[src/rtl/disp_pkg.sv]
// Shared view encoding and request-priority helpers for the display scheduler.
// Latency: n/a (package only).
// Backpressure: n/a (package only).
//
// Contents:
//   VIEW_* constants   2-bit view codes that drive the display mux chain
//   state_t            scheduler FSM states; each state's code equals its view code
//   prio_view()        3-bit pending vector {global, pbest, score} -> highest-priority view
//   view_bit()         view code -> its bit in the pending vector (0 for the game view)
package disp_pkg;

    localparam logic [1:0] VIEW_GAME   = 2'd0;
    localparam logic [1:0] VIEW_SCORE  = 2'd1;
    localparam logic [1:0] VIEW_PBEST  = 2'd2;
    localparam logic [1:0] VIEW_GLOBAL = 2'd3;

    // State codes equal view codes, so the select output is a straight copy
    // and a numerically larger code is also the higher-priority view.
    typedef enum logic [1:0] {
        ST_DEFAULT = 2'd0,
        ST_SCORE   = 2'd1,
        ST_PBEST   = 2'd2,
        ST_GLOBAL  = 2'd3
    } state_t;

    // Fixed priority: global > pbest > score. Returns VIEW_GAME when nothing is pending.
    function automatic logic [1:0] prio_view(input logic [2:0] pend);
        logic [1:0] v;
        v = VIEW_GAME;
        if (pend[2])      v = VIEW_GLOBAL;
        else if (pend[1]) v = VIEW_PBEST;
        else if (pend[0]) v = VIEW_SCORE;
        return v;
    endfunction

    function automatic logic [2:0] view_bit(input logic [1:0] v);
        logic [2:0] b;
        case (v)
            VIEW_SCORE:  b = 3'b001;
            VIEW_PBEST:  b = 3'b010;
            VIEW_GLOBAL: b = 3'b100;
            default:     b = 3'b000;
        endcase
        return b;
    endfunction

endpackage

[src/rtl/hold_counter.sv]
// Loadable down-counter with enable and zero flag; saturates at zero.
// Latency: load/decrement take effect on the next clk edge; o_zero is combinational from the count.
// Backpressure: none; i_load has priority over i_en.
//
// Ports:
//   clk, rst      clock, asynchronous active-high reset (count -> 0)
//   i_load        load i_load_val on the next edge
//   i_load_val    value to load
//   i_en          decrement by one on the next edge (ignored when count is 0)
//   o_zero        count is zero
module hold_counter #(
    parameter int CNT_W = 25
) (
    input  logic             clk,
    input  logic             rst,
    input  logic             i_load,
    input  logic [CNT_W-1:0] i_load_val,
    input  logic             i_en,
    output logic             o_zero
);

    logic [CNT_W-1:0] r_cnt;

    always_ff @(posedge clk or posedge rst) begin
        if (rst) begin
            r_cnt <= '0;
        end else if (i_load) begin
            r_cnt <= i_load_val;
        end else if (i_en && (r_cnt != '0)) begin
            r_cnt <= r_cnt - 1'b1;
        end
    end

    assign o_zero = (r_cnt == '0);

endmodule

[src/rtl/display_scheduler.sv]
// Arbitrates the shared 7-segment bank / LED array between game, score, personal-best and global views.
// Latency: request pulse -> pending bit next edge -> view change (disp_sel, grant) the edge after (2 cycles).
// Backpressure: requests never stall; they wait in pending until the current hold ends (or preempt, if enabled).
//
// Ports:
//   clk, rst             system clock, asynchronous active-high reset
//   logged_in            session active; low forces the game view and flushes pending requests
//   req_score/pbest/global  one-cycle request pulses
//   dismiss              one-cycle pulse ending the current hold early
//   disp_sel             0 game/timer, 1 score, 2 personal best, 3 global (registered)
//   score_display        disp_sel == 1 (registered)
//   GlobalScore_display  disp_sel == 2 or 3 (registered)
//   grant                one-cycle pulse on every entry into a non-default view
//   pending              latched requests {global, pbest, score}
//
// Build option: define DISP_SCHED_PREEMPT_EN to let a strictly higher-priority
// pending request cut the current hold short.
module display_scheduler
    import disp_pkg::*;
#(
    parameter int HOLD_CYCLES = 25000000,
    parameter int CNT_W       = 25
) (
    input  logic       clk,
    input  logic       rst,
    input  logic       logged_in,
    input  logic       req_score,
    input  logic       req_pbest,
    input  logic       req_global,
    input  logic       dismiss,
    output logic [1:0] disp_sel,
    output logic       score_display,
    output logic       GlobalScore_display,
    output logic       grant,
    output logic [2:0] pending
);

    localparam logic [CNT_W-1:0] HOLD_RELOAD = CNT_W'(HOLD_CYCLES - 1);

    state_t           r_state;
    state_t           w_state_nxt;
    logic [2:0]       r_pending;
    logic [2:0]       w_pending_nxt;
    logic             r_grant;
    logic             w_grant_nxt;
    logic [1:0]       r_disp_sel;
    logic             r_score_display;
    logic             r_global_display;

    logic [2:0]       w_req;
    logic [1:0]       w_cur_view;
    logic [2:0]       w_cur_bit;
    logic             w_rereq;
    logic [1:0]       w_top;
    logic             w_preempt;
    logic             w_enter;
    logic [2:0]       w_set;
    logic [2:0]       w_clr;

    logic             w_cnt_load;
    logic [CNT_W-1:0] w_cnt_load_val;
    logic             w_cnt_en;
    logic             w_cnt_zero;

    hold_counter #(
        .CNT_W (CNT_W)
    ) u_hold (
        .clk        (clk),
        .rst        (rst),
        .i_load     (w_cnt_load),
        .i_load_val (w_cnt_load_val),
        .i_en       (w_cnt_en),
        .o_zero     (w_cnt_zero)
    );

    assign w_req      = {req_global, req_pbest, req_score};
    assign w_cur_view = r_state;
    assign w_cur_bit  = view_bit(w_cur_view);
    // A request for the view already on screen only extends the hold.
    assign w_rereq    = |(w_req & w_cur_bit);
    assign w_top      = prio_view(r_pending);

`ifdef DISP_SCHED_PREEMPT_EN
    assign w_preempt  = (r_state != ST_DEFAULT) && (w_top > w_cur_view);
`else
    assign w_preempt  = 1'b0;
`endif

    // Next-state, pending and hold-counter control.
    // Within a hold the order of precedence is: logout, preempt, dismiss/expiry,
    // re-request reload, plain decrement. A re-request arriving on the expiry
    // cycle counts as a reload, so the view stays up.
    always_comb begin
        w_state_nxt    = r_state;
        w_grant_nxt    = 1'b0;
        w_enter        = 1'b0;
        w_cnt_load     = 1'b0;
        w_cnt_load_val = HOLD_RELOAD;
        w_cnt_en       = 1'b0;
        w_set          = w_req & ~w_cur_bit;
        w_clr          = 3'b000;

        if (!logged_in) begin
            w_state_nxt    = ST_DEFAULT;
            w_cnt_load     = 1'b1;
            w_cnt_load_val = '0;
            w_set          = 3'b000;
            w_clr          = 3'b111;
        end else if (r_state == ST_DEFAULT) begin
            if (r_pending != 3'b000) begin
                w_enter = 1'b1;
            end
        end else if (w_preempt) begin
            w_enter = 1'b1;
        end else if (dismiss || (w_cnt_zero && !w_rereq)) begin
            if (r_pending != 3'b000) begin
                // Chain straight into the next view; no game-view gap.
                w_enter = 1'b1;
            end else begin
                w_state_nxt    = ST_DEFAULT;
                w_cnt_load     = 1'b1;
                w_cnt_load_val = '0;
            end
        end else if (w_rereq) begin
            w_cnt_load = 1'b1;
        end else begin
            w_cnt_en = 1'b1;
        end

        if (w_enter) begin
            w_state_nxt    = state_t'(w_top);
            w_grant_nxt    = 1'b1;
            w_cnt_load     = 1'b1;
            w_cnt_load_val = HOLD_RELOAD;
            w_clr          = view_bit(w_top);
        end

        // Clear first, then set: a new request for the view being entered stays latched.
        w_pending_nxt = (r_pending & ~w_clr) | w_set;
    end

    always_ff @(posedge clk or posedge rst) begin
        if (rst) begin
            r_state          <= ST_DEFAULT;
            r_pending        <= 3'b000;
            r_grant          <= 1'b0;
            r_disp_sel       <= VIEW_GAME;
            r_score_display  <= 1'b0;
            r_global_display <= 1'b0;
        end else begin
            r_state          <= w_state_nxt;
            r_pending        <= w_pending_nxt;
            r_grant          <= w_grant_nxt;
            r_disp_sel       <= w_state_nxt;
            r_score_display  <= (w_state_nxt == ST_SCORE);
            r_global_display <= (w_state_nxt == ST_PBEST) || (w_state_nxt == ST_GLOBAL);
        end
    end

    assign disp_sel            = r_disp_sel;
    assign score_display       = r_score_display;
    assign GlobalScore_display = r_global_display;
    assign grant               = r_grant;
    assign pending             = r_pending;

endmodule

[config.mk]
export PLATFORM = asap7
export DESIGN_NAME = display_scheduler
export DESIGN_NICKNAME = d
export VERILOG_FILES = /design/src/rtl/disp_pkg.sv /design/src/rtl/hold_counter.sv /design/src/rtl/display_scheduler.sv
export SDC_FILE = /design/constraint.sdc
export NUM_CORES = 1
export LEC_CHECK = 0
export ABC_AREA = 0
export BUFFER_PORTS_ARGS = -buffer_cell BUFx2_ASAP7_75t_R
export CORE_ASPECT_RATIO = 0.7
export CORE_MARGIN = 1.5
export CORE_UTILIZATION = 54
export CORNER = BC
export DETAILED_ROUTE_END_ITERATION = 10
export PLACE_DENSITY_LB_ADDON = 0.1
export SLEW_MARGIN = 40
export SYNTH_ARGS = -nofsm -noshare
export SYNTH_HDL_FRONTEND = slang
export SYNTH_SLANG_ARGS = --single-unit
[constraint.sdc]
# times in ps, capacitances in fF
create_clock -name clk -period 250 [get_ports clk]
set_clock_uncertainty 10 [all_clocks]
set_input_delay 37.5 -clock clk [delete_from_list [all_inputs] [get_ports clk]]
set_output_delay 37.5 -clock clk [all_outputs]
set_load 2 [all_outputs]
==> results of run 1 <==
==> critical path: cells and delay by family, from the launching register on <==
family | cells | cell delay (ps)
compound gates | 4 | 54
buf+inv | 2 | 37
flops | 1 | 47
simple gates | 3 | 85
==> routing by layer <==
layer  wire length [um]  global-route usage (%)  share of wire [%]
M6                    0                       0                  0
M4                   64                    2.02                 11
M2                  219                    16.4                 39
M3                  259                    11.9                 46
M7                    0                       0                  0
M5                   14                    1.54                2.5
==> final cells by class <==
type	count	area [um2]	share of cell area, %
Multi-Input combinational cell	138	15.3	42.2
Sequential cell	32	12.1	33.4
Timing Repair Buffer	49	4.26	11.7
Tie cell	32	1.40	3.86
Tap cell	44	1.28	3.53
Inverter	26	1.14	3.13
Clock buffer	6	0.598	1.65
Clock inverter	2	0.160	0.442
==> stage by stage <==
| step | worst slack, ps | std cells | TNS, ps |
|---|---|---|---|
| floorplan | -10.8 | 236 | -105 |
| CTS | 0.841 | 327 | 0 |
| global route | -5.88 | 329 | -49.8 |
| global placement | 2.40 | 316 | 0 |
| finish | 0.422 | 329 | 0 |
| detailed placement | -2.18 | 316 | -19.8 |
==> state kept, by name (all words and copies together) (netlist names) <==
signal	cells
u_hold.r_cnt	25
score_display	1
disp_sel	2
grant	1
pending	3
==> worst paths after layout <==
check	start	endpoint	depth (start not counted)
max in group asynchronous	rst	grant$_DFF_PP0_	3
min reg2reg	u_hold.r_cnt[19]$_DFFE_PP0P_	u_hold.r_cnt[19]$_DFFE_PP0P_	2
max reg2reg	u_hold.r_cnt[18]$_DFFE_PP0P_	u_hold.r_cnt[1]$_DFFE_PP0P_	9
max	u_hold.r_cnt[18]$_DFFE_PP0P_	u_hold.r_cnt[1]$_DFFE_PP0P_	9
min	rst	disp_sel[1]$_DFF_PP0_	3
min in group clk	logged_in	pending[1]$_DFF_PP0_	2
==> cells by family (layout without fill, tap and decap cells) <==
kind of cell | count (synthesis) | after routing | share of synthesized area (%)
AO/OA/AOI/OAI | 71 | 71 | 26.3
AND/OR/NAND/NOR | 60 | 61 | 21.6
buffers and inverters | 35 | 83 | 7.21
flip-flops | 32 | 32 | 41.4
XOR/XNOR | 6 | 6 | 3.28
other | 1 | 32 | 0.149
==> Yosys cell counts, drive strengths merged <==
library cell   n
AND3          10
OR3            3
OA211          1
XNOR2          6
AND5           5
OA21          24
AND4           5
INV           26
OAI21          6
AO221          5
AO21          21
NAND2         15
NAND3          2
NOR3           1
AOI21          7
TIEHI          1
AND2          16
OA22           6
AOI211         1
DFFASRHQN     32
BUF            9
NOR2           3
==> repair_timing <==
action,4_1_cts,5_1_grt
resized for setup,2,1
endpoints found under the setup margin,20,16
setup buffers,2,2
pin swaps,2,3
gates cloned,1,0
==> power groups by stage <==
stage / Sequential [mW] / Combinational (mW) / Clock [mW]
5_1_grt: 0.209 / 0.278 / 0.138
4_1_cts: 0.208 / 0.263 / 0.132
6_report: 0.208 / 0.267 / 0.132
3_3_place_gp: 0.213 / 0.252 / 0
2_1_floorplan: 0.220 / 0.193 / 0
3_5_place_dp: 0.214 / 0.253 / 0
==> results.cfg, run 1 <==
[route]
via_count = 2153
viasPerCell = 6.54
totalWireLength_um = 558
ant_nets = 0
drc_errors = 0
drt_first_pass_iters = 6
drtIter0Drc = 41
routedWlPerCell_um = 1.70

[worst_setup_path]
required_ps = 265
critical_path_class = register to register
crit_path_start_kind = register
worstPathArrival_ps = 265
crit_chain = AND4x1 > AND4x1 > AND5x2 > AOI21x1 > BUFx3 > AOI211x1 > BUFx3 > AO21x1 > OA21x2
crit_path_end_kind = register
regToRegSetupSlack_ps = 0.4
path_max_fanout = 9
max_stage_delay_ps = 47
slowest_stage = DFFASRHQNx1

[min_path]
hp-class = input port to asynchronous set/reset pin

[synthesis]
synth_area_leaders = DFFASRHQNx1 41%, OA21x2 8.4%, AO21x1 6.0%, AND2x2 4.8%, NAND2x1 4.5%
avgSynthCellArea_um2 = 0.143
yosysSeqAreaShare_pct = 41.4
ys.warnings.count = 1
synth.largest_area_cell = DFFASRHQNx1
ys_ff_latch = 32
synth_area_um2 = 29.3
synth_cell_type_count = 29
synth_top_area_share_pct = 41.4
synthCells = 205

[sta]
hold_ws_ps = 3.93
slew_violations = 0
fmax_mhz = 4010
worstMarginPinSlew_ps = 90.0
finalHoldViolCount = 0
rsz0062_at_grt = yes
finalSetupViolCount = 0
period_minus_slack_ps = 250
relSlewSlack_pct = 71.9
post-route-period-util_pct = 99.8

[placed_design]
hpwl_um = 408
postPlaceCellArea_um2 = 34.9
gp_congestion = 0.525
io_buffer_count = 14

[run]
max_cap_violations = 0

[floorplan]
fp.dieW_um = 11.8
core-area_um2 = 52.0
pin_count = 15
die-area_um2 = 108
num_rows = 22
die_h_um = 9.16
initial_core_util_pct = 56.4

[cts]
cts_made_buffers = 5
clkLatencyLatePin_ps = 39
clk_pin_slew_ps = 24
cts_tree = done
h-tree-depth = 2
cts.sinks = 32
cts_root_buf = BUFx2
clock_path_buffers = 2
hold_buffers = 0

[pwr]
power.internal_mw = 0.377
p_comb_share_pct = 44.0
seq_power_share_pct = 34.3
p_per_area_mw_per_mm2 = 16700
p_sw_share_pct = 37.8
switchingPower_mw = 0.229
clockPowerShare_pct = 21.7
power_mw = 0.606
irDropWorstVdd_mv = 6.23
leakage_nw = 18.7

[finish]
final_util_pct = 69.9
layout_common_cells = 32 x DFFASRHQNx1, 32 x TIEHIx1, 32 x BUFx3
design_area_um2 = 36.3
fin_nets = 291
layout-drive-gt1-share_pct = 42.1
nFillCells = 267
diodes = 0
areaGrowthSynthToFinish_pct = 23.9

[global_route]
track_usage_pct = 6.50
grt_overflow = 0
grt_max_degree = 33
first_global_vias = 1894
grt_pass1_wl_um = 902

[run_status]
status = complete, no violations
Power figures use the tool's default switching activity.
==> run 2, diff against run 1 <==
--- a/config.mk
+++ b/config.mk
@@ -7,9 +7,11 @@
 export LEC_CHECK = 0
 export ABC_AREA = 0
 export BUFFER_PORTS_ARGS = -buffer_cell BUFx2_ASAP7_75t_R
+export CELL_PAD_IN_SITES_DETAIL_PLACEMENT = 2
+export CELL_PAD_IN_SITES_GLOBAL_PLACEMENT = 2
 export CORE_ASPECT_RATIO = 0.7
 export CORE_MARGIN = 1.5
-export CORE_UTILIZATION = 54
+export CORE_UTILIZATION = 37
 export CORNER = BC
 export DETAILED_ROUTE_END_ITERATION = 10
 export PLACE_DENSITY_LB_ADDON = 0.1
==> results.cfg, run 2 (synthesis gave the netlist of run 1 again) <==
[sta]
worstMarginPinSlew_ps = 77.6
finalHoldViolCount = 0
relSlewSlack_pct = 75.8
post-route-period-util_pct = 99.3
period_minus_slack_ps = 248
fmax_mhz = 4030
hold_ws_ps = 7.51
rsz0062_at_grt = yes
finalSetupViolCount = 0
slew_violations = 0

[finish]
areaGrowthSynthToFinish_pct = 23.3
nFillCells = 512
regMostFlops = u_hold.r_cnt
layout_common_cells = 34 x BUFx3, 32 x DFFASRHQNx1, 32 x TIEHIx1
layout-drive-gt1-share_pct = 41.3
layout_commonest_cell = BUFx3
fin_nets = 290
design_area_um2 = 36.1
largest_register_ff_count = 25
diodes = 0

[worst_setup_path]
regToRegSetupSlack_ps = 2
crit_top_cell = AND4x1
cp_top_family = simple AND/OR/NAND/NOR gates
path_max_fanout = 16
crit_chain = AND4x1 > AND4x1 > AND5x2 > AOI21x1 > AO21x2 > BUFx6f > AO21x1 > AO221x1
r2r.worst_path.cells = 8
path_buf_inv = 1
regToRegEndpoint = u_hold.r_cnt[14]$_DFFE_PP0P_
worstPathArrival_ps = 271
crit_path_start_kind = register
max_stage_delay_ps = 48
crit_path_end_kind = register
required_ps = 273
slowest_stage = DFFASRHQNx1
critical_path_class = register to register
r2r_start = u_hold.r_cnt[19]$_DFFE_PP0P_

[global_route]
track_usage_pct = 6.03
grt_max_degree = 33
grt_pass1_wl_mm = 1.06
grt_overflow = 0
first_global_vias = 2071

[cts]
cts_made_buffers = 5
cts_tree = done
clkLatencyLatePin_ps = 38
cts_root_buf = BUFx2
clock_path_buffers = 2
hold_buffers = 0
cts.sinks = 32
h-tree-depth = 2
clk_pin_slew_ps = 22

[run_status]
status = complete, no violations

[placed_design]
postPlaceCellArea_um2 = 35.3
hpwl_um = 533
io_buffer_count = 14
gp_congestion = 0.554

[route]
routedWlPerCell_um = 2.03
drtIter0Drc = 41
via_count = 2148
ant_nets = 0
drc_errors = 0
viasPerCell = 6.37
totalWireLength_um = 683
drt_first_pass_iters = 3

[min_path]
min-delay-start = logged_in
min_path_cells = 2
holdPathEnd = pending[1]$_DFF_PP0_
hp-class = input port to register

[pwr]
leakage_nw = 18.3
power_mw = 0.603
irDropWorstVdd_mv = 3.14
p_per_area_mw_per_mm2 = 16700

[floorplan]
initial_core_util_pct = 38.0
fp.dieW_um = 13.6
die-area_um2 = 142
core-area_um2 = 77.2
die_h_um = 10.4
num_rows = 27
pin_count = 15

[run]
max_cap_violations = 0
## run 2: cell types whose count changed in the layout (fill, tap and decap cells not counted), sizes merged
cell,previous run,this run
BUF,55,56
NOR3,2,1
INV,28,26
## run 2: worst max-delay path by stage
stage | from | endpoint | slack (ps) | cells past startpoint
6_report | u_hold.r_cnt[19]$_DFFE_PP0P_ | u_hold.r_cnt[14]$_DFFE_PP0P_ | 2 | 8
5_1_grt | u_hold.r_cnt[4]$_DFFE_PP0P_ | u_hold.r_cnt[14]$_DFFE_PP0P_ | -3 | 8
4_1_cts | u_hold.r_cnt[4]$_DFFE_PP0P_ | u_hold.r_cnt[20]$_DFFE_PP0P_ | 2 | 7
3_5_place_dp | u_hold.r_cnt[18]$_DFFE_PP0P_ | u_hold.r_cnt[20]$_DFFE_PP0P_ | -6 | 8
3_3_place_gp | u_hold.r_cnt[18]$_DFFE_PP0P_ | u_hold.r_cnt[1]$_DFFE_PP0P_ | 0.02 | 7
2_1_floorplan | u_hold.r_cnt[2]$_DFFE_PP0P_ | u_hold.r_cnt[18]$_DFFE_PP0P_ | -11 | 8
## run 2: final cells by class
cell class | instances | area (um2) | area share, %
flip-flops and latches | 32 | 12.1 | 33.6
inverters | 26 | 1.14 | 3.15
repair buffers | 49 | 4.14 | 11.5
clock buffers | 7 | 0.714 | 1.98
well taps | 54 | 1.57 | 4.36
tie cells | 32 | 1.40 | 3.87
multi-input cells | 137 | 15.0 | 41.6
## run 2: repair_timing
action                                  4_1_cts  5_1_grt
resized for setup                             1        0
endpoints found under the setup margin       19       15
gates cloned                                  0        0
setup buffers                                 1        0
pin swaps                                     0        2
## run 2: layer usage
| metal | routed length, um | up-vias | GRT usage (%) |
|---|---|---|---|
| M7 | 0 | - | 0 |
| M6 | 0 | 0 | 0 |
| M3 | 318 | 67 | 11.3 |
| M4 | 36 | 23 | 1.55 |
| M2 | 310 | 1228 | 14.9 |
| M1 | - | 830 | - |
| M5 | 18 | 0 | 1.58 |
## run 2: per-stage QoR
stage          cells  utilization (%)  TNS (ps)  setup slack [ps]
2_1_floorplan    236                -      -105             -10.8
3_3_place_gp     329             45.8         0            0.0231
3_5_place_dp     329             45.8     -44.0             -5.95
5_1_grt          337             46.8     -13.9             -2.78
6_report         337             46.8         0              1.70
4_1_cts          337             46.8         0              2.45
## run 2: power breakdown
part	total (mW)	internal (mW)	leakage, nW	switching (mW)
combinational	0.266	0.132	14.3	0.133
sequential	0.210	0.184	3.52	0.0255
clock	0.127	0.0628	0.522	0.0647
==> run 3, diff against run 2 <==
--- a/config.mk
+++ b/config.mk
@@ -6,14 +6,15 @@
 export NUM_CORES = 1
 export LEC_CHECK = 0
 export ABC_AREA = 0
-export BUFFER_PORTS_ARGS = -buffer_cell BUFx2_ASAP7_75t_R
 export CELL_PAD_IN_SITES_DETAIL_PLACEMENT = 2
 export CELL_PAD_IN_SITES_GLOBAL_PLACEMENT = 2
 export CORE_ASPECT_RATIO = 0.7
 export CORE_MARGIN = 1.5
-export CORE_UTILIZATION = 37
+export CORE_UTILIZATION = 39
 export CORNER = BC
 export DETAILED_ROUTE_END_ITERATION = 10
+export DONT_BUFFER_PORTS = 1
+export MAX_ROUTING_LAYER = M5
 export PLACE_DENSITY_LB_ADDON = 0.1
 export SLEW_MARGIN = 40
 export SYNTH_ARGS = -nofsm -noshare
==> constraint.sdc (replaced) <==
# times in ps, capacitances in fF
create_clock -name clk -period 250 [get_ports clk]
set_clock_uncertainty 10 [all_clocks]
set_input_delay 37.5 -clock clk [delete_from_list [all_inputs] [get_ports clk]]
set_output_delay 37.5 -clock clk [all_outputs]
set_load 5 [all_outputs]
==> results.cfg, run 3 (synthesis gave the netlist of run 1 again) <==
[pwr]
p_per_area_mw_per_mm2 = 16900
irDropWorstVdd_mv = 4.73
power_mw = 0.617
leakage_nw = 19.0

[cts]
cts_made_buffers = 5
clock_path_buffers = 2
cts.sinks = 32
cts_tree = done
h-tree-depth = 2
clk_pin_slew_ps = 22
cts_root_buf = BUFx2
clkLatencyLatePin_ps = 37

[worst_setup_path]
max_stage_delay_ps = 48
worstPathArrival_ps = 272
required_ps = 265
crit_path_end_kind = register
crit_path_start_kind = register
path_buf_inv = 2
crit_chain = AND5x2 > AND3x4 > AND5x2 > AOI21x1 > BUFx6f > AOI211x1 > BUFx3 > AO21x1 > OA21x2
critical_path_class = register to register
crit_top_cell = AND5x2
slowest_stage = DFFASRHQNx1
path_max_fanout = 7
cp_top_family = simple AND/OR/NAND/NOR gates

[floorplan]
num_rows = 26
die_h_um = 10.3
pin_count = 15
core-area_um2 = 72.4
die-area_um2 = 137
fp.dieW_um = 13.4
initial_core_util_pct = 40.5

[finish]
layout_commonest_cell = BUFx3
regMostFlops = u_hold.r_cnt
design_area_um2 = 36.6
areaGrowthSynthToFinish_pct = 25.0
largest_register_ff_count = 25
layout-drive-gt1-share_pct = 42.0
layout_common_cells = 39 x BUFx3, 32 x DFFASRHQNx1, 32 x TIEHIx1
fin_nets = 289
diodes = 0

[sta]
slew_violations = 0
fmax_mhz = 3890
period_minus_slack_ps = 257
relSlewSlack_pct = 74.9
rsz0062_at_grt = yes
hold_ws_ps = 0.0755
finalSetupViolCount = 15
tns_ps = -68.8
post-route-period-util_pct = 103
worstMarginPinSlew_ps = 80.4
fin_ws_ps = -6.98
finalHoldViolCount = 0

[run_status]
status = finished with violations
violations = setup timing

[route]
drt_first_pass_iters = 3
ant_nets = 0
drc_errors = 0
totalWireLength_um = 738
drtIter0Drc = 71
dr_wl_m4_um = 53
wirelength_m2_um = 321
viasPerCell = 6.75
via_count = 2261
routedWlPerCell_um = 2.20
wl_m3_um = 340

[min_path]
hp-class = input port to asynchronous set/reset pin

[run]
max_cap_violations = 0

[placed_design]
postPlaceCellArea_um2 = 34.3
gp_congestion = 0.614
io_buffer_count = 0
hpwl_um = 491

[global_route]
track_usage_pct = 8.78
grt_max_degree = 33
first_global_vias = 2134
grt_overflow = 0
grt_pass1_wl_mm = 1.16
==> run 3: cell types whose count changed in the layout (fill, tap and decap cells not counted) <==
cell    change
NOR3x2      +1
BUFx8       -1
AO21x2      +1
BUFx3       +5
BUFx6f      +4
BUFx2      -10
INVx1       -1
INVx2       +1
BUFx4f      +1
AO21x1      -1
==> run 3: repair_timing <==
item                                   4_1_cts  5_1_grt
endpoints found under the hold margin        5        1
setup endpoints to repair                   22       22
hold buffers                                 1        1
pin swaps                                    5        7
setup buffers                                9        2
gates resized for setup                      5        0
cloned                                       2        0
==> run 3: final cells by class <==
cell class	instances	area [um2]
Multi-Input combinational cell	138	15.3
Inverter	26	1.15
Tie cell	32	1.40
Timing Repair Buffer	47	4.40
Fill cell	486	35.8
Clock buffer	8	0.685
Sequential cell	32	12.1
Tap cell	52	1.52
==> run 3: worst paths after layout <==
check                                                to  depth (start not counted)  slack (ps)                          from
min reg2reg                u_hold.r_cnt[19]$_DFFE_PP0P_                          2          43  u_hold.r_cnt[19]$_DFFE_PP0P_
max in group asynchronous  u_hold.r_cnt[11]$_DFFE_PP0P_                          2         208                           rst
max                        u_hold.r_cnt[22]$_DFFE_PP0P_                          9          -7   u_hold.r_cnt[4]$_DFFE_PP0P_
min in group clk                   pending[0]$_DFF_PP0_                          2           2                     req_score
max reg2reg                u_hold.r_cnt[22]$_DFFE_PP0P_                          9          -7   u_hold.r_cnt[4]$_DFFE_PP0P_
min                                     grant$_DFF_PP0_                          2        0.08                           rst
==> run 3: where the power goes <==
group / switching, mW / internal (mW)
clock: 0.0661 / 0.0550
sequential: 0.0239 / 0.184
combinational: 0.147 / 0.141
==> run 3: metrics by stage <==
step                setup WS (ps)  util [%]  instances
floorplan                   -10.8         -        236
CTS                         -4.94      50.2        332
finish                      -6.98      50.6        335
global placement            -3.42      47.4        312
detailed placement          -10.3      47.4        312
global route                -13.1      50.6        335
==> run 3: layer usage <==
metal  share of wire (%)  up-vias  global-route usage [%]
M1                     -      831                       -
M2                    43     1316                    16.3
M5                   3.0        0                    1.47
M6                     0        0                       -
M7                     0        -                       -
M3                    46       93                    13.0
M4                   7.2       21                    1.95
